===== config.mk =====
export PLATFORM = ihp-sg13g2
export DESIGN_NAME = square_composer_flat
export DESIGN_NICKNAME = d
export VERILOG_FILES = /design/src/rtl/square_composer_pkg.sv /design/src/rtl/square_composer_if.sv /design/src/rtl/square_composer_chk.sv /design/src/rtl/square_composer.sv /design/src/flat_wrapper.sv
export SDC_FILE = /design/constraint.sdc
export NUM_CORES = 1
export LEC_CHECK = 0
export BUFFER_PORTS_ARGS = -buffer_cell sg13g2_buf_4
export CORE_MARGIN = 20
export CORE_UTILIZATION = 25
export CTS_CLUSTER_SIZE = 7
export DETAILED_ROUTE_END_ITERATION = 6
export PLACE_DENSITY_LB_ADDON = 0.25
export SETUP_SLACK_MARGIN = 0.02
export SLEW_MARGIN = 5
export SYNTH_ARGS = -nofsm -noshare
export SYNTH_HDL_FRONTEND = slang
export SYNTH_HIERARCHICAL = 1
export SYNTH_SLANG_ARGS = --single-unit
export TNS_END_PERCENT = 20

===== constraint.sdc =====
create_clock -name clk -period 2.75 [get_ports clk]
set_input_delay 0.55 -clock clk [delete_from_list [all_inputs] [get_ports clk]]
set_output_delay 0.55 -clock clk [all_outputs]
set_load 0.02 [all_outputs]

===== src/rtl/square_composer_pkg.sv =====
// Shared types and width helpers for the square composer.
// The composer rebuilds a radicand from an integer root and its remainder.
package square_pkg;

  typedef enum logic [1:0] {
    IDLE = 2'd0,
    CALC = 2'd1,
    DONE = 2'd2
  } state_e;

  localparam int DEFAULT_WIDTH = 32'd4;

  function automatic int clog2(input int value);
    int result;
    result = 0;
    for (int i = 0; i < 31; i++) begin
      if ((32'd1 << i) < value) begin
        result = i + 1;
      end
    end
    return result;
  endfunction

  // The step counter must exist even when a single root bit is processed.
  function automatic int cnt_width(input int width);
    return (clog2(width) < 1) ? 1 : clog2(width);
  endfunction

  function automatic int rad_width(input int width);
    return 2 * width;
  endfunction

  function automatic int rem_width(input int width);
    return width + 1;
  endfunction

endpackage


===== src/rtl/square_composer_if.sv =====
// Operand/result handshake bundle between a producer of (root, remainder)
// pairs and the square composer.
interface square_composer_if #(
  parameter int WIDTH = 4
);
  logic                   din_valid;
  logic                   din_ready;
  logic [WIDTH-1:0]       root;
  logic [WIDTH:0]         remainder;
  logic                   dout_valid;
  logic                   dout_ready;
  logic [2*WIDTH-1:0]     radicand;
  logic                   invalid;

  modport master (
    output din_valid, root, remainder, dout_ready,
    input  din_ready, dout_valid, radicand, invalid
  );

  modport slave (
    input  din_valid, root, remainder, dout_ready,
    output din_ready, dout_valid, radicand, invalid
  );

  modport monitor (
    input din_valid, din_ready, root, remainder,
    input dout_valid, dout_ready, radicand, invalid
  );
endinterface


===== src/rtl/square_composer_chk.sv =====
// Protocol checker for the square composer: no simultaneous input/output
// readiness, and results held steady while the consumer stalls.
module square_composer_chk #(
  parameter int WIDTH = 4
) (
  input logic                 clk,
  input logic                 rst_n,
  input logic                 din_ready,
  input logic                 dout_valid,
  input logic                 dout_ready,
  input logic [2*WIDTH-1:0]   radicand,
  input logic                 invalid
);

  logic                 hold_r;
  logic [2*WIDTH-1:0]   rad_prev_r;
  logic                 inv_prev_r;

  // Remember whether the previous cycle was a stalled result and what it showed.
  always_ff @(posedge clk) begin
    if (!rst_n) begin
      hold_r     <= 1'b0;
      rad_prev_r <= '0;
      inv_prev_r <= 1'b0;
    end else begin
      hold_r     <= dout_valid && !dout_ready;
      rad_prev_r <= radicand;
      inv_prev_r <= invalid;
    end
  end

  // Protocol properties, evaluated on pre-update values at each edge.
  always @(posedge clk) begin
    if (rst_n) begin
      assert (!(din_ready && dout_valid));
      if (hold_r) begin
        assert (dout_valid && (radicand == rad_prev_r) && (invalid == inv_prev_r));
      end
    end
  end

endmodule


===== src/rtl/square_composer.sv =====
// Iterative squaring engine: radicand = root*root + remainder, one root bit
// per cycle, with a flag for pairs no exact integer square root could yield.
module square_composer
  import square_pkg::*;
#(
  parameter int WIDTH = DEFAULT_WIDTH
) (
  input logic          clk,
  input logic          rst_n,
  square_composer_if.slave bus
);

  localparam int RAD_W = rad_width(WIDTH);
  localparam int REM_W = rem_width(WIDTH);
  localparam int CNT_W = cnt_width(WIDTH);

  state_e             state_r;
  logic [WIDTH-1:0]   root_r;
  logic [RAD_W-1:0]   acc_r;
  logic [CNT_W-1:0]   cnt_r;
  logic               inv_flag_r;
  logic               din_ready_r;
  logic               dout_valid_r;
  logic [RAD_W-1:0]   radicand_r;
  logic               invalid_r;

  logic               root_bit_s;
  logic               last_step_s;
  logic [RAD_W-1:0]   partial_s;
  logic [RAD_W-1:0]   acc_next_s;
  logic               rem_too_big_s;
  logic [RAD_W-1:0]   acc_init_s;

  // Shift-add step: add root << cnt when the current root bit is set.
  always_comb begin
    root_bit_s            = root_r[cnt_r];
    last_step_s           = (cnt_r == CNT_W'(WIDTH - 1));
    partial_s             = '0;
    partial_s[WIDTH-1:0]  = root_r;
    partial_s             = partial_s << cnt_r;
    if (root_bit_s) begin
      acc_next_s = acc_r + partial_s;
    end else begin
      acc_next_s = acc_r;
    end
  end

  // Input-side decode; the compare is one bit wider than 2*root so it never overflows.
  always_comb begin
    rem_too_big_s = ({1'b0, bus.remainder} > {1'b0, bus.root, 1'b0});
    acc_init_s    = RAD_W'(bus.remainder);
  end

  // Control FSM plus datapath registers and registered handshake outputs.
  always_ff @(posedge clk) begin
    if (!rst_n) begin
      state_r      <= IDLE;
      root_r       <= '0;
      acc_r        <= '0;
      cnt_r        <= '0;
      inv_flag_r   <= 1'b0;
      din_ready_r  <= 1'b1;
      dout_valid_r <= 1'b0;
      radicand_r   <= '0;
      invalid_r    <= 1'b0;
    end else begin
      case (state_r)
        IDLE: begin
          if (bus.din_valid && din_ready_r) begin
            root_r      <= bus.root;
            acc_r       <= acc_init_s;
            inv_flag_r  <= rem_too_big_s;
            cnt_r       <= '0;
            din_ready_r <= 1'b0;
            state_r     <= CALC;
          end
        end
        CALC: begin
          acc_r <= acc_next_s;
          cnt_r <= cnt_r + CNT_W'(1);
          // The final add is captured straight into the output register.
          if (last_step_s) begin
            radicand_r   <= acc_next_s;
            invalid_r    <= inv_flag_r;
            dout_valid_r <= 1'b1;
            state_r      <= DONE;
          end
        end
        DONE: begin
          if (bus.dout_ready) begin
            dout_valid_r <= 1'b0;
            din_ready_r  <= 1'b1;
            state_r      <= IDLE;
          end
        end
        default: begin
          dout_valid_r <= 1'b0;
          din_ready_r  <= 1'b1;
          state_r      <= IDLE;
        end
      endcase
    end
  end

  assign bus.din_ready  = din_ready_r;
  assign bus.dout_valid = dout_valid_r;
  assign bus.radicand   = radicand_r;
  assign bus.invalid    = invalid_r;

  square_composer_chk #(
    .WIDTH (WIDTH)
  ) u_chk (
    .clk        (clk),
    .rst_n      (rst_n),
    .din_ready  (din_ready_r),
    .dout_valid (dout_valid_r),
    .dout_ready (bus.dout_ready),
    .radicand   (radicand_r),
    .invalid    (invalid_r)
  );

endmodule


===== src/flat_wrapper.sv =====
// flat-port wrapper written by rule: the top's interface ports become plain ports
module square_composer_flat import square_pkg::*;
#(
  parameter int WIDTH = DEFAULT_WIDTH
)
  (clk, rst_n, bus_din_valid, bus_root, bus_remainder, bus_dout_ready, bus_din_ready, bus_dout_valid, bus_radicand, bus_invalid);
  square_composer_if #(.WIDTH(WIDTH)) bus_i ();
  input logic clk;
  input logic rst_n;
  input wire logic [$bits(bus_i.din_valid)-1:0] bus_din_valid;
  input wire logic [$bits(bus_i.root)-1:0] bus_root;
  input wire logic [$bits(bus_i.remainder)-1:0] bus_remainder;
  input wire logic [$bits(bus_i.dout_ready)-1:0] bus_dout_ready;
  output wire logic [$bits(bus_i.din_ready)-1:0] bus_din_ready;
  output wire logic [$bits(bus_i.dout_valid)-1:0] bus_dout_valid;
  output wire logic [$bits(bus_i.radicand)-1:0] bus_radicand;
  output wire logic [$bits(bus_i.invalid)-1:0] bus_invalid;
  assign bus_i.din_valid = bus_din_valid;
  assign bus_i.root = bus_root;
  assign bus_i.remainder = bus_remainder;
  assign bus_i.dout_ready = bus_dout_ready;
  assign bus_din_ready = bus_i.din_ready;
  assign bus_dout_valid = bus_i.dout_valid;
  assign bus_radicand = bus_i.radicand;
  assign bus_invalid = bus_i.invalid;
  square_composer #(.WIDTH(WIDTH)) u_core (.clk(clk), .rst_n(rst_n), .bus(bus_i));
endmodule

===== ihp-sg13g2_excerpts/config.mk =====
# Excerpt of ihp-sg13g2/config.mk
# The design's config.mk overrides what is set with ?=.
export DONT_USE_CELLS += \
sg13g2_lgcp_1 \
sg13g2_sighold \
sg13g2_slgcp_1 \
sg13g2_dfrbp_2
export CORE_MARGIN ?= 17.5
export PLACE_DENSITY ?= 0.65
export MIN_ROUTING_LAYER    ?= Metal2
export MAX_ROUTING_LAYER    ?= Metal5

===== ihp-sg13g2_excerpts/tech.lef =====
# Excerpt of ihp-sg13g2/lef/sg13g2_tech.lef
LAYER Metal1
  TYPE ROUTING ;
  DIRECTION HORIZONTAL ;
  PITCH 0.42 ;
  WIDTH 0.16 ;
END Metal1
LAYER Metal2
  TYPE ROUTING ;
  DIRECTION VERTICAL ;
  PITCH 0.48 ;
  WIDTH 0.20 ;
END Metal2
LAYER Metal3
  TYPE ROUTING ;
  DIRECTION HORIZONTAL ;
  PITCH 0.42 ;
  WIDTH 0.20 ;
END Metal3
LAYER Metal4
  TYPE ROUTING ;
  DIRECTION VERTICAL ;
  PITCH 0.48 ;
  WIDTH 0.20 ;
END Metal4
LAYER Metal5
  TYPE ROUTING ;
  DIRECTION HORIZONTAL ;
  PITCH 0.42 ;
  WIDTH 0.20 ;
END Metal5
# Excerpt of ihp-sg13g2/lef/sg13g2_stdcell.lef
SITE CoreSite
  CLASS CORE ;
  SIZE 0.48 BY 3.78 ;
END CoreSite

===== ihp-sg13g2_excerpts/setRC.tcl =====
# Excerpt of ihp-sg13g2/setRC.tcl
# kohm/um and pF/um, for estimates until the routed wires are extracted.
set_layer_rc -layer Metal2 -resistance 2.53519E-03 -capacitance 1.69121E-04
set_layer_rc -layer Metal3 -resistance 1.54329E-03 -capacitance 1.82832E-04
set_layer_rc -layer Metal4 -resistance 6.31424E-04 -capacitance 1.66454E-04
set_layer_rc -layer Metal5 -resistance 6.84051E-04 -capacitance 8.57431E-05
set_wire_rc -signal -resistance 2.07259E-03 -capacitance 1.73072E-04
set_wire_rc -clock -resistance 2.48603E-03 -capacitance 1.44812E-04

===== ihp-sg13g2_excerpts/cells.lib =====
/* Excerpt of the cell library that the flow read, with its values unchanged. Cells: for some kinds
   of gate, the type with the most instances after synthesis of the first run. Some cells of the
   worst setup path after layout of the first run are included. Delay tables are given for some arcs
   of that path, cut to the rows and columns near its slews and loads. Everything else is left out.
   */
/* ihp-sg13g2/lib/sg13g2_stdcell_typ_1p20V_25C.lib */
library (sg13g2_stdcell_typ_1p20V_25C) {
  delay_model : table_lookup;
  capacitive_load_unit (1,pf);
  leakage_power_unit : "1pW";
  time_unit : "1ns";
  voltage_unit : "1V";
  input_threshold_pct_fall : 50;
  input_threshold_pct_rise : 50;
  nom_temperature : 25;
  nom_voltage : 1.2;
  output_threshold_pct_fall : 50;
  output_threshold_pct_rise : 50;
  slew_lower_threshold_pct_fall : 20;
  slew_lower_threshold_pct_rise : 20;
  slew_upper_threshold_pct_fall : 80;
  slew_upper_threshold_pct_rise : 80;
  operating_conditions (sg13g2_stdcell_typ_1p20V_25C) {
    process : 1;
    temperature : 25;
    voltage : 1.2;
  }
  lu_table_template (TIMING_DELAY_7x7ds1) {
    variable_1 : input_net_transition;
    variable_2 : total_output_net_capacitance;
  }
  cell (sg13g2_a21oi_1) {
    area : 9.072;
    cell_leakage_power : 114.477;
    pin (Y) {
      direction : "output";
      function : "!((A1*A2)+B1)";
      max_capacitance : 0.3;
    }
    pin (A1) {
      direction : "input";
      capacitance : 0.00301392;
    }
    pin (A2) {
      direction : "input";
      capacitance : 0.00304949;
    }
    pin (B1) {
      direction : "input";
      capacitance : 0.00287829;
    }
  }
  cell (sg13g2_dfrbpq_1) {
    area : 48.9888;
    cell_leakage_power : 510.516;
    pin (Q) {
      direction : "output";
      function : "IQ";
      max_capacitance : 0.3;
      timing () {
        related_pin : "CLK";
        timing_sense : non_unate;
        timing_type : rising_edge;
        cell_rise (TIMING_DELAY_7x7ds1) {
          index_1 ("0.0186, 0.0966");
          index_2 ("0.0234, 0.039");
          values ( \
            "0.221556, 0.264872", \
            "0.259702, 0.303134" \
          );
        }
      }
    }
    pin (CLK) {
      direction : "input";
      capacitance : 0.00276968;
    }
    pin (D) {
      direction : "input";
      capacitance : 0.00141962;
    }
    pin (RESET_B) {
      direction : "input";
      capacitance : 0.00508666;
    }
    ff (IQ,IQN) {
      clear : "RESET_B'";
      clocked_on : "CLK";
      next_state : "D";
    }
  }
  cell (sg13g2_nand2_1) {
    area : 7.2576;
    cell_leakage_power : 81.2456;
    pin (Y) {
      direction : "output";
      function : "!(A*B)";
      max_capacitance : 0.3;
    }
    pin (A) {
      direction : "input";
      capacitance : 0.00288593;
    }
    pin (B) {
      direction : "input";
      capacitance : 0.00297812;
    }
  }
  cell (sg13g2_nor2_1) {
    area : 7.2576;
    cell_leakage_power : 82.9235;
    pin (Y) {
      direction : "output";
      function : "!(A+B)";
      max_capacitance : 0.3;
    }
    pin (A) {
      direction : "input";
      capacitance : 0.00304068;
    }
    pin (B) {
      direction : "input";
      capacitance : 0.00291906;
    }
  }
  cell (sg13g2_nor2_2) {
    area : 10.8864;
    pin (Y) {
      direction : "output";
      function : "!(A+B)";
      max_capacitance : 0.3;
      timing () {
        related_pin : "A";
        timing_sense : negative_unate;
        timing_type : combinational;
        cell_rise (TIMING_DELAY_7x7ds1) {
          index_1 ("0.0966, 0.174");
          index_2 ("0.001, 0.0234");
          values ( \
            "0.0627281, 0.136898", \
            "0.0745904, 0.16073" \
          );
        }
      }
    }
    pin (A) {
      direction : "input";
      capacitance : 0.00580332;
    }
    pin (B) {
      direction : "input";
      capacitance : 0.00560432;
    }
  }
  cell (sg13g2_o21ai_1) {
    area : 9.072;
    cell_leakage_power : 126.64;
    pin (Y) {
      direction : "output";
      function : "!((A1+A2)*B1)";
      max_capacitance : 0.3;
    }
    pin (A1) {
      direction : "input";
      capacitance : 0.00337155;
    }
    pin (A2) {
      direction : "input";
      capacitance : 0.0033406;
    }
    pin (B1) {
      direction : "input";
      capacitance : 0.00320963;
    }
  }
  cell (sg13g2_or2_2) {
    area : 10.8864;
    pin (X) {
      direction : "output";
      function : "(A+B)";
      max_capacitance : 0.6;
      timing () {
        related_pin : "A";
        timing_sense : positive_unate;
        timing_type : combinational;
        cell_rise (TIMING_DELAY_7x7ds1) {
          index_1 ("0.174, 0.3294");
          index_2 ("0.001, 0.0468, 0.078");
          values ( \
            "0.136502, 0.211023, 0.254588", \
            "0.177926, 0.256542, 0.299929" \
          );
        }
      }
    }
    pin (A) {
      direction : "input";
      capacitance : 0.00245609;
    }
    pin (B) {
      direction : "input";
      capacitance : 0.00228363;
    }
  }
  cell (sg13g2_xnor2_1) {
    area : 14.5152;
    pin (Y) {
      direction : "output";
      function : "!(A^B)";
      max_capacitance : 0.3;
      timing () {
        related_pin : "B";
        timing_sense : non_unate;
        timing_type : combinational;
        cell_rise (TIMING_DELAY_7x7ds1) {
          index_1 ("0.0966, 0.174");
          index_2 ("0.001, 0.0234");
          values ( \
            "0.0754391, 0.216223", \
            "0.0931871, 0.250497" \
          );
        }
      }
    }
    pin (A) {
      direction : "input";
      capacitance : 0.00562179;
    }
    pin (B) {
      direction : "input";
      capacitance : 0.00508831;
    }
  }
}

# After elaboration in Yosys (flattened, before gate mapping)
# Cells that the tools add are included.
[classes] n_addsub=2 multipliers=0 n_div=0 n_lt_le_gt_ge=2 n_eq_ne=6 shift=1 n_mux=17 n_bitwise=2 reduce_logical=9
[ops] cell="$mux W8" count=2
[ops] cell="$pmux W8 S2" count=1
[ops] cell="$reduce_and A3 Y1" count=3
[ops] cell="$add A8 B8 Y8" count=1
[ops] cell="$mux W2" count=4
[ops] cell="$shl A4 B2 Y8" count=1
[ops] cell="$pmux W1 S3" count=2
[ops] cell="$pmux W2 S3" count=1
[ops] cell="$reduce_and A2 Y1" count=3
[ops] cell="$gt A5 B5 Y1" count=1
[ops] cell="$mux W1" count=5
[ops] cell="$eq A2 B2 Y1 const B" count=2
[ops] cell="$ne A2 B1 Y1 const B" count=2
[ops] cell="$pmux W2 S2" count=1
[ops] cell="$lt A2 B3 Y1 const B" count=1
[ops] cell="$add A2 B1 Y2 const B" count=1
[ops] cell="$bmux W1 S2" count=1
[ops] cell="$eq A2 B1 Y1 const B" count=1
[ops] cell="$logic_not A2 Y1" count=1
[ops] cell="$ne A2 B2 Y1 const B" count=1
[ops] cell="$not A1 Y1" count=2
[ops] cell="$reduce_bool A2 Y1" count=1
[ops] cell="$logic_and A1 B1 Y1" count=1
[totals] register_bits=28 latch_bits=0 ram_bits=0 mem_bits_ro=0 in_bits=13 word_cells=48 n_memories=0

# Depth between registers and ports, before layout
# Gate-level depths: netlist of the first run.
[logic_depth] depth_word=4 mapped_depth=9 mapped_depth_nobuf=8

# Least setup slack after synthesis of the first run
# No wires, ideal clock.
[synth_timing] path_kind="register to register" startpoint="register u_core.cnt_r[0]" endpoint="register u_core.radicand_r[5] (netlist: u_core/bus.radicand[5])" setup_ps=126 t_arrival_ps=1296 required_time_ps=2624 slack_ps=1328 stages_incl_launch_ff=9 n_path_buf=0 path_cell_list="dfrbpq_1 mux2_2 o21ai_1 inv_2 a22oi_1 a22oi_1 xnor2_1 mux2_1 nor3_2"
[synth_between] elab_chain_len=3
[synth_lines] item="from (decl)" line="square_composer.sv:20" source="logic [CNT_W-1:0] cnt_r;"
[synth_lines] item="from (signal assigned)" line="square_composer.sv:80" source="cnt_r <= cnt_r + CNT_W'(1);"
[synth_lines] item="$shl A4 B2 Y8 / $bmux W1 S2 (equally long branches)" line="square_composer.sv:40, square_composer.sv:36"
[synth_lines] item="$add A8 B8 Y8 / $mux W1 (equally long branches)" line="square_composer.sv:42, square_composer.sv:36"
[synth_lines] item="$mux W8" line="square_composer.sv:41" source="if (root_bit_s) begin"
[synth_lines] item="to (signal assigned)" line="square_composer.sv:83" source="radicand_r <= acc_next_s;"
[synth_lines] item="to (decl)" line="square_composer.sv:24" source="logic [RAD_W-1:0] radicand_r;"
# Several ways; a longest one is shown, not always the timed one. The select of a mux whose other input is x is not followed.
# A chain may end at the register's enable or synchronous reset.

# Worst setup path after layout of the first run
# Same ends and word-level chain as after synthesis.

# Cells and area after synthesis of the first run, for the excerpt's cell types
[synth_cells_by_type] cell="dfrbpq_1" count=28 total_area_um2=1371.7
[synth_cells_by_type] cell="a21oi_1" count=28 total_area_um2=254.0
[synth_cells_by_type] cell="o21ai_1" count=27 total_area_um2=244.9
[synth_cells_by_type] cell="nand2_1" count=27 total_area_um2=196.0
[synth_cells_by_type] cell="nor2_1" count=20 total_area_um2=145.2
[synth_cells_by_type] cell="xnor2_1" count=8 total_area_um2=116.1
[synth_cells_by_type] cell="nor2_2" count=1 total_area_um2=10.9
[synth_cells_by_type] cell="or2_2" count=1 total_area_um2=10.9
[synth_cells_by_type] cell="types not in the excerpt (28)" count=108 total_area_um2=1251.6
[synth_cells_by_type] cell="total" count=248 total_area_um2=3601.3

# Cell delays on the worst setup path of the routed design of the first run
# Extracted parasitics: loads include the wires, and delays are computed at the effective capacitance, not at the whole load.
[layout_path_start] path_kind="register to register" launch_clk_at_ns=0.1973
[layout_arcs] cell="dfrbpq_1" pins="CLK to Q" edge_in_out="rise to rise" wire_delay_in_ns=0.0000 in_slew_ns=0.0512 load_cap_pF=0.0354 cell_delay_ns=0.2706
[layout_arcs] cell="buf_1" pins="A to X" edge_in_out="rise to rise" wire_delay_in_ns=0.0002 in_slew_ns=0.1488 load_cap_pF=0.0299 cell_delay_ns=0.1816
[layout_arcs] cell="buf_1" pins="A to X" edge_in_out="rise to rise" wire_delay_in_ns=0.0003 in_slew_ns=0.1280 load_cap_pF=0.0437 cell_delay_ns=0.2143
[layout_arcs] cell="or2_2" pins="A to X" edge_in_out="rise to rise" wire_delay_in_ns=0.0006 in_slew_ns=0.1831 load_cap_pF=0.0040 cell_delay_ns=0.1438
[layout_arcs] cell="a22oi_1" pins="A2 to Y" edge_in_out="rise to fall" wire_delay_in_ns=0.0000 in_slew_ns=0.0299 load_cap_pF=0.0124 cell_delay_ns=0.1016
[layout_arcs] cell="nor2_2" pins="A to Y" edge_in_out="fall to rise" wire_delay_in_ns=0.0001 in_slew_ns=0.0983 load_cap_pF=0.0219 cell_delay_ns=0.1322
[layout_arcs] cell="o21ai_1" pins="A1 to Y" edge_in_out="rise to fall" wire_delay_in_ns=0.0002 in_slew_ns=0.1104 load_cap_pF=0.0052 cell_delay_ns=0.0962
[layout_arcs] cell="a22oi_1" pins="B2 to Y" edge_in_out="fall to rise" wire_delay_in_ns=0.0000 in_slew_ns=0.0578 load_cap_pF=0.0091 cell_delay_ns=0.1120
[layout_arcs] cell="xnor2_1" pins="B to Y" edge_in_out="rise to rise" wire_delay_in_ns=0.0001 in_slew_ns=0.1178 load_cap_pF=0.0165 cell_delay_ns=0.1807
[layout_arcs] cell="mux2_1" pins="S to X" edge_in_out="rise to fall" wire_delay_in_ns=0.0003 in_slew_ns=0.1686 load_cap_pF=0.0064 cell_delay_ns=0.2077
[layout_arcs] cell="nor3_2" pins="B to Y" edge_in_out="fall to rise" wire_delay_in_ns=0.0001 in_slew_ns=0.0440 load_cap_pF=0.0023 cell_delay_ns=0.0784
[layout_path_end] t_arrival_ns=1.9186 required_time_ns=2.8304 slack_ns=0.9118

==> flow_metrics.tcl, run 1 <==
set metrics [dict create \
    status "finished clean" \
    maxSlewHeadroom_pct 86.0 \
    core-area_um2 14000 \
    hpwl_mm 5.99 \
    grt_usage_pct 3.94 \
    cts.repair.resized 0 \
    grt_antenna_before_repair 0 \
    first_pass_iters 4 \
    dieArea_um2 25600 \
    fmax_mhz 544 \
    cts_root_buf "buf_4" \
    wirelength_mm 7.47 \
    drive_above_1_share_pct 12.1 \
    worst_r2r_path_depth 10 \
    cts.sinks 28 \
    arrival_ns 1.92 \
    die-width_um 160 \
    htree_levels 2 \
    fin_ws_ns 0.912 \
    rsz0062_at_grt "no" \
    max_stage_delay_ns 0.27 \
    required_ns 2.83 \
    crit_slowest_cell "dfrbpq_1" \
    synth_top_area_share_pct 38.1 \
    syn_inst 248 \
    grt_max_degree 9 \
    fin_nets 321 \
    worstHoldStart "u_core/inv_flag_r" \
    synth_compound_area_share_pct 19.7 \
    synthMuxAreaShare_pct 5.29 \
    startpoint_type "register" \
    yosysUniqueCellTypes 36 \
    antenna_cells 0 \
    synthTopCellsByArea "dfrbpq_1, a21oi_1, o21ai_1, nand2_1, nor2_1" \
    initial_core_util_pct 25.7 \
    clock_path_buffers 2 \
    hold_path_end "u_core/inv_flag_r" \
    cp_top_family "buffers and inverters" \
    drv_slew 0 \
    synthSimpleGateAreaFrac_pct 24.7 \
    grt.overflow.total 0 \
    startpoint "u_core/cnt_r[0]" \
    pre_cts_slack_ns 0.944 \
    drt_iter0_markers 67 \
    drc 0 \
    finalSetupViolCount 0 \
    synth-seq-area-share_pct 38.1 \
    leakage_nw 627 \
    post_drt_wl_per_cell_um 24.4 \
    ioPinCount 24 \
    ys_ff_latch 28 \
    fin_crit_sh_pct 66.8 \
    fin_tns_setup_ns 0 \
    yosys.area.top_type "dfrbpq_1" \
    cts_tree "built" \
    place_congestion 0.482 \
    synthFlopType "dfrbpq_1" \
    layout_min_cycle_time_ns 1.84 \
    r2r_end "u_core/bus.radicand[5]" \
    numCtsBuffers 5 \
    syn_area_per_cell_um2 14.5 \
    syn-cell-area_um2 3600 \
    path_cells "buf_1 > buf_1 > or2_2 > a22oi_1 > nor2_2 > o21ai_1 > a22oi_1 > xnor2_1 > mux2_1 > nor3_2" \
    p_per_area_nw_per_um2 214 \
    cap_viol_max_count 0 \
    synth_comb_area_leader "simple AND/OR/NAND/NOR gates" \
    via_per_inst 6.06 \
    yosys_warnings 4 \
    critical_path_class "reg -> reg" \
    area_delta_synth_final_pct 14.7 \
    rows 31 \
    yosys-top-cells-count "a21oi_1, dfrbpq_1, nand2_1, o21ai_1, nor2_1" \
    clkSlewWorstSetupHoldPaths_ns 0.06 \
    clk-insertion-delay-late_ns 0.20 \
    hold_depth 2 \
    place.port_buffers 23 \
    grt_pass1_wl_mm 11.6 \
    cp-end-kind "register" \
    dr_total_vias 1853 \
    peakVddDrop_uv 2940 \
    taps 0 \
    drv_fanout 0 \
    final_antenna_net_count 0 \
    die_h_um 160 \
    path_buf_inv 2 \
    post-cts-setup-buffers 0 \
    skew_ns 0.00629 \
    crit_fanout 8 \
    hold_class "reg -> reg" \
    hold_buffers 0 \
    rrSetupSlack_ns 0.91 \
    r2r_start "u_core/cnt_r[0]" \
    grt_pass1_vias 1897 \
    finalHoldViolCount 0 \
    worst-slew-pin-transition_ns 0.352 \
    synth_xor_area_share_pct 4.43 \
]
## kinds of logic (layout without fill, tap and decap cells)
group,after synthesis,in the layout
buffers and inverters,27,58
AOI/OAI and AO/OA,72,72
muxes,8,8
and+or+nand+nor,101,101
other,1,28
xor gates and xnor gates,11,11
DFF,28,28
## flip-flops by register name, summed over array words and instances, names as in the netlist
| register | count |
|---|---|
| u_core/acc_r | 8 |
| u_core/bus.radicand | 8 |
| u_core/root_r | 4 |
| u_core/cnt_r | 2 |
| u_core/state_r | 2 |
| u_core/bus.din_ready | 1 |
| u_core/bus.dout_valid | 1 |
| u_core/bus.invalid | 1 |
| u_core/inv_flag_r | 1 |
## where the power goes
group | internal (W) | total [W] | switching [W]
clock | 0.0000676 | 0.000159 | 0.0000909
combinational | 0.0000567 | 0.000132 | 0.0000756
sequential | 0.000572 | 0.000591 | 0.0000186
## worst reg2reg max path: cells and delay by family, from the launching register on
family,cells,stage delay (ns)
AO/OA/AOI/OAI,3,0.31
buffers and inverters,2,0.39
flip-flops,1,0.27
multiplexers,1,0.21
AND/OR/NAND/NOR,3,0.35
XOR/XNOR,1,0.18
## final cells by class
| cell class | instances | area (µm²) |
|---|---|---|
| Sequential cell | 28 | 1370 |
| Multi-Input combinational cell | 192 | 1950 |
| Clock buffer | 5 | 72.6 |
| Fill cell | 987 | 9880 |
| Inverter | 14 | 83.5 |
| Timing Repair Buffer | 39 | 450 |
| Tie cell | 28 | 203 |
## routing by layer
metal | up-vias | wire length, µm | GRT usage [%]
Metal1 | 986 | - | -
Metal4 | 4 | 108 | 0
Metal3 | 31 | 3550 | 6.85
Metal2 | 832 | 3790 | 9.14
Metal5 | - | 24 | 0
## metrics by stage
step	cell area (µm²)	power (W)	hold slack, ns	cells	util (%)
after floorplan	3800	0.000693	0.268	275	-
after global placement	4060	0.000731	0.286	301	29.0
after detailed placement	4060	0.000730	0.285	301	29.0
after CTS	4130	0.000892	0.299	306	29.5
after global routing	4130	0.000922	0.306	306	29.5
final	4130	0.000882	0.297	306	29.5
## how the worst max path moves through the flow
stage	slack, ns	endpoint	cells after the start
2_1_floorplan	1.33	u_core/bus.radicand[5]	8
3_3_place_gp	1.00	u_core/acc_r[4]	8
3_5_place_dp	0.94	u_core/bus.radicand[5]	10
4_1_cts	0.92	u_core/bus.radicand[5]	10
5_1_grt	0.76	u_core/bus.radicand[5]	10
6_report	0.91	u_core/bus.radicand[5]	10
## placed cells by master, fill, tap and decap left out, types with 3 or more instances in the layout
cell type / instances
buf_4: 28
a21oi_1: 28
dfrbpq_1: 28
tiehi: 28
o21ai_1: 27
nand2_1: 27
nor2_1: 20
buf_1: 16
nand3_1: 15
inv_1: 12
a22oi_1: 8
xnor2_1: 8
nor3_1: 7
and2_1: 5
and3_1: 5
a21o_1: 4
nand2b_1: 4
a221oi_1: 4
or2_1: 4
mux2_2: 3
xor2_1: 3
nand4_1: 3
mux2_1: 3
Note: power is estimated with default switching activity, not from simulation.
==> run 2, diff against run 1 <==
--- a/config.mk
+++ b/config.mk
@@ -5,6 +5,7 @@
 export SDC_FILE = /design/constraint.sdc
 export NUM_CORES = 1
 export LEC_CHECK = 0
+export ABC_AREA = 1
 export BUFFER_PORTS_ARGS = -buffer_cell sg13g2_buf_4
 export CORE_MARGIN = 20
 export CORE_UTILIZATION = 25
==> constraint.sdc (replaced) <==
create_clock -name clk -period 1.5 [get_ports clk]
set_input_delay 0.3 -clock clk [delete_from_list [all_inputs] [get_ports clk]]
set_output_delay 0.3 -clock clk [all_outputs]
set_load 0.02 [all_outputs]
==> flow_metrics.tcl, run 2 <==
set metrics [dict create \
    synth-seq-area-share_pct 43.8 \
    cts_root_buf "buf_4" \
    via_per_inst 5.21 \
    drv_slew 0 \
    path_cells "buf_2 > o21ai_1 > nand2_1 > xnor2_1 > nand2_1 > nand2_2 > nand2_2 > nand2_2 > nand2_2 > nand2_2 > nand2_2 > nand3_1 > nand2_1 > nand2_2 > nand2_2 > nand2_2 > a21oi_2" \
    place_area_um2 3750 \
    max_stage_delay_ns 0.20 \
    syn_area_per_cell_um2 13.8 \
    leakage_nw 496 \
    fin_nets 329 \
    rows 28 \
    worst-slew-pin-transition_ns 0.237 \
    critical_path_class "reg -> reg" \
    layout_min_cycle_time_ns 1.50 \
    place.port_buffers 23 \
    fmax_mhz 666 \
    crit_fanout 3 \
    p_per_area_nw_per_um2 455 \
    synthTopCellsByArea "dfrbpq_1, a21oi_1, o21ai_1, nand2_1, inv_1" \
    drc 0 \
    layout_common_cells "buf_1, inv_1, nand2_1, buf_4, tiehi" \
    hold_class "in -> reg" \
    timing.hold.ws_ns 0.291 \
    pre_cts_slack_ns -0.0284 \
    grt_antenna_before_repair 0 \
    core-area_um2 11800 \
    taps 0 \
    initial_core_util_pct 26.6 \
    grt_pass1_wl_mm 10.2 \
    hpwl_mm 5.12 \
    finalSetupViolCount 1 \
    startpoint_type "register" \
    skew_ns 0.00671 \
    cts.sinks 28 \
    drt-metal2-wl_mm 3.42 \
    cp-end-kind "register" \
    cpMostUsedCell "nand2_2" \
    violations "setup timing" \
    htree_levels 2 \
    dr_total_vias 1636 \
    drt_iter0_markers 64 \
    cts_tree "built" \
    numCtsBuffers 5 \
    design_area_um2 3980 \
    synth_top_area_share_pct 43.8 \
    final_antenna_net_count 0 \
    clk-insertion-delay-late_ns 0.20 \
    ys_ff_latch 28 \
    place_congestion 0.498 \
    wl_metal4_um 147 \
    syn-cell-area_um2 3130 \
    required_ns 1.57 \
    grt_pass1_vias 1690 \
    finalCoreUtilization_pct 33.7 \
    grt_usage_pct 3.79 \
    arrival_ns 1.57 \
    clock_path_buffers 2 \
    wirelength_mm 6.33 \
    die_h_um 152 \
    grt.overflow.total 0 \
    die-width_um 152 \
    yosysMostFrequentCell "nand2_1" \
    maxSlewHeadroom_pct 90.5 \
    n_fill_cell 820 \
    clkSlewWorstSetupHoldPaths_ns 0.05 \
    first_pass_iters 4 \
    yosys.area.top_type "dfrbpq_1" \
    rsz0062_at_grt "yes" \
    yosys-top-cells-count "nand2_1, inv_1, a21oi_1, dfrbpq_1, o21ai_1" \
    drive_above_1_share_pct 18.5 \
    synthFlopType "dfrbpq_1" \
    syn_inst 227 \
    cap_viol_max_count 0 \
    layout_commonest_cell "buf_1" \
    grt_max_degree 9 \
    post_drt_wl_per_cell_um 20.2 \
    fin_ws_ns -0.000797 \
    yosys_warnings 4 \
    p_total_w 0.00181 \
    status "complete, but fails checks" \
    yosysUniqueCellTypes 27 \
    fin_crit_sh_pct 100 \
    antenna_cells 0 \
    drv_fanout 0 \
    ioPinCount 24 \
    dieArea_um2 23100 \
    crit_slowest_cell "dfrbpq_2" \
    dr_wl_metal3_mm 2.76 \
    peakVddDrop_uv 6730 \
    finalHoldViolCount 0 \
    area_delta_synth_final_pct 27.0 \
]
run 2: cell types whose count changed in the layout (fill, tap and decap cells not counted), sizes merged, moves of 5 or more:
| cell | before | now |
|---|---|---|
| buf | 44 | 65 |
| inv | 14 | 33 |
| nand2 | 27 | 44 |
| nor2 | 21 | 14 |
| and2 | 5 | 0 |
| and3 | 5 | 0 |
| mux2 | 6 | 1 |
run 2: timing repair:
action | 4_1_cts | 5_1_grt
endpoints found under the hold margin | 0 | 0
pin swaps | 6 | 5
hold buffers | 0 | 0
resized for setup | 4 | 6
setup endpoints to repair | 6 | 13
setup buffers | 12 | 4
run 2: worst paths after layout:
check | slack, ns | startpoint | endpoint | depth (start not counted)
min | 0.29 | bus_root[3] | u_core/root_r[3] | 3
max reg2reg | -0.0008 | u_core/cnt_r[0] | u_core/acc_r[7] | 17
min reg2reg | 0.31 | u_core/bus.invalid | u_core/bus.invalid | 2
max | -0.0008 | u_core/cnt_r[0] | u_core/acc_r[7] | 17
run 2: cells by family after synthesis:
family,share of synthesized area (%)
simple gates,23.9
compound gates,18.9
flops,43.8
buf+inv,8.40
xor+xnor,4.17
other cells,0.232
mux,0.579
run 2: cell type report:
class | count | area [µm²] | area share (%)
Multi-Input combinational cell | 160 | 1520 | 38.1
Tie cell | 28 | 203 | 5.11
Sequential cell | 28 | 1370 | 34.5
Inverter | 33 | 189 | 4.74
Clock buffer | 5 | 72.6 | 1.82
Timing Repair Buffer | 60 | 622 | 15.6
run 2: metrics by stage:
stage                     std cells   TNS [ns]
after floorplan                 254          0
after global placement          293    -0.0261
after detailed placement        293    -0.0665
after CTS                       310          0
after global routing            314      -1.21
final                           314  -0.000797
run 2: worst max-delay path, delay by kind of cell, from the launching register on:
kind,cells,cell delay [ns]
AOI/OAI and AO/OA,2,0.20
xor gates and xnor gates,1,0.12
buffers and inverters,1,0.09
DFF,1,0.20
and+or+nand+nor,13,0.78
run 2: report_power, final:
group	switching, W	internal [W]
Combinational	0.000236	0.000174
Clock	0.000156	0.000124
Sequential	0.0000343	0.00108
run 2: routing by layer:
metal   GRT usage [%]  share of wire (%)  vias up
Metal2           9.46                 54      701
Metal4              0                2.3        0
Metal3           6.11                 44       26
Metal1              -                  -      909
Metal5              0                  0        -
==> run 3, diff against run 2 <==
--- a/config.mk
+++ b/config.mk
@@ -5,7 +5,7 @@
 export SDC_FILE = /design/constraint.sdc
 export NUM_CORES = 1
 export LEC_CHECK = 0
-export ABC_AREA = 1
+export ABC_AREA = 0
 export BUFFER_PORTS_ARGS = -buffer_cell sg13g2_buf_4
 export CORE_MARGIN = 20
 export CORE_UTILIZATION = 25
==> flow_metrics.tcl, run 3 (same netlist as run 1, synthesis figures left out) <==
set metrics [dict create \
    status "finished clean" \
    layout_common_cells "buf_1, buf_4, a21oi_1, tiehi, o21ai_1" \
    first_pass_iters 4 \
    cpMostUsedCell "mux2_2" \
    final_antenna_net_count 0 \
    cts.sinks 28 \
    cp-end-kind "register" \
    finalSetupViolCount 0 \
    seq_power_share_pct 65.8 \
    clkSlewWorstSetupHoldPaths_ns 0.05 \
    htree_levels 2 \
    crit_fanout 4 \
    p_clk_share_pct 17.1 \
    wirelength_mm 7.48 \
    drive_above_1_share_pct 15.6 \
    area_delta_synth_final_pct 20.2 \
    arrival_ns 1.47 \
    antenna_cells 0 \
    dieArea_um2 25600 \
    grt_usage_pct 4.07 \
    drc 0 \
    p_comb_share_pct 17.0 \
    fmax_mhz 720 \
    rrSetupSlack_ns 0.11 \
    grt_max_degree 9 \
    p_per_area_nw_per_um2 379 \
    startpoint "u_core/cnt_r[0]" \
    drv_slew 0 \
    initial_core_util_pct 25.7 \
    layout_commonest_cell "buf_1" \
    clock_path_buffers 2 \
    worst-slew-pin-transition_ns 0.221 \
    taps 0 \
    fin_crit_sh_pct 92.6 \
    critical_path_class "reg -> reg" \
    crit_slowest_cell "dfrbpq_2" \
    worstHoldStart "bus_root[0]" \
    worst_r2r_path_depth 8 \
    hpwl_mm 6.14 \
    leakage_nw 614 \
    grt_pass1_wl_mm 12.0 \
    fin_nets 342 \
    startpoint_type "register" \
    die_h_um 160 \
    drt_iter0_markers 64 \
    rows 31 \
    cts_tree "built" \
    place_congestion 0.480 \
    via_per_inst 5.78 \
    maxSlewHeadroom_pct 91.2 \
    swShare_pct 20.6 \
    timing.hold.ws_ns 0.283 \
    switchingPower_w 0.000338 \
    required_ns 1.58 \
    core-area_um2 14000 \
    r2r_start "u_core/cnt_r[0]" \
    finalCoreUtilization_pct 30.9 \
    place.port_buffers 23 \
    rsz0062_at_grt "yes" \
    hold_class "in -> reg" \
    finalHoldViolCount 0 \
    grt_antenna_before_repair 0 \
    r2r_end "u_core/bus.radicand[5]" \
    clk-insertion-delay-late_ns 0.20 \
    cts_root_buf "buf_4" \
    grt.overflow.total 0 \
    dr_total_vias 1891 \
    hold_buffers 0 \
    die-width_um 160 \
    grt_pass1_vias 1968 \
    power.internal_w 0.00130 \
    numCtsBuffers 5 \
    cap_viol_max_count 0 \
    layout_min_cycle_time_ns 1.39 \
    ioPinCount 24 \
    endpoint "u_core/bus.radicand[5]" \
    path_cells "mux2_2 > mux2_2 > and3_1 > o21ai_1 > a22oi_1 > xnor2_1 > mux2_1 > nor3_2" \
    max_stage_delay_ns 0.21 \
    skew_ns 0.00345 \
    peakVddDrop_uv 3440 \
    drv_fanout 0 \
    post_drt_wl_per_cell_um 22.9 \
]
run 3: power by group through the flow:
stage,registers [W],logic [W],clock network (W)
6_report,0.00108,0.000279,0.000281
5_1_grt,0.00108,0.000311,0.000320
4_1_cts,0.00108,0.000274,0.000295
3_5_place_dp,0.00109,0.000273,0
3_3_place_gp,0.00109,0.000273,0
2_1_floorplan,0.00109,0.000182,0
run 3: layout make-up:
| cell class | count | area (µm²) |
|---|---|---|
| Clock buffer | 5 | 72.6 |
| Tie cell | 28 | 203 |
| Inverter | 14 | 85.3 |
| Sequential cell | 28 | 1380 |
| Timing Repair Buffer | 60 | 631 |
| Fill cell | 983 | 9680 |
| Multi-Input combinational cell | 192 | 1960 |
run 3: stage by stage:
stage | setup TNS, ns | cell area (µm²) | setup slack, ns | power, W | std cells
floorplan | 0 | 3800 | 0.0776 | 0.00127 | 275
global placement | 0 | 4220 | 0.0534 | 0.00136 | 320
detailed placement | 0 | 4220 | 0.0589 | 0.00137 | 320
CTS | 0 | 4290 | 0.0211 | 0.00165 | 325
global route | -0.0126 | 4330 | -0.0126 | 0.00171 | 327
finish | 0 | 4330 | 0.111 | 0.00164 | 327
run 3: metal layers:
metal / up-vias / routed length, µm / GRT usage (%)
Metal5: - / 0 / 0
Metal4: 0 / 80 / 0
Metal3: 14 / 3490 / 6.92
Metal2: 851 / 3910 / 9.65
Metal1: 1026 / - / -
run 3: worst min-delay path by stage:
stage / to / slack (ns) / cells past startpoint
6_report: u_core/root_r[0] / 0.28 / 3
5_1_grt: u_core/root_r[2] / 0.27 / 3
4_1_cts: u_core/root_r[3] / 0.28 / 3
3_5_place_dp: u_core/bus.invalid / 0.29 / 2
3_3_place_gp: u_core/bus.invalid / 0.29 / 2
2_1_floorplan: u_core/bus.invalid / 0.27 / 2
run 3: repair_timing:
item | in CTS | in global routing
resized for setup | 0 | 7
setup buffers | 0 | 2
endpoints found under the setup margin | 0 | 11
run 3: critical path: cells and delay by family, from the launching register on:
| family | cells | cell delay, ns |
|---|---|---|
| XOR/XNOR | 1 | 0.14 |
| flip-flops | 1 | 0.21 |
| AO/OA/AOI/OAI | 2 | 0.19 |
| multiplexers | 3 | 0.54 |
| AND/OR/NAND/NOR | 2 | 0.19 |
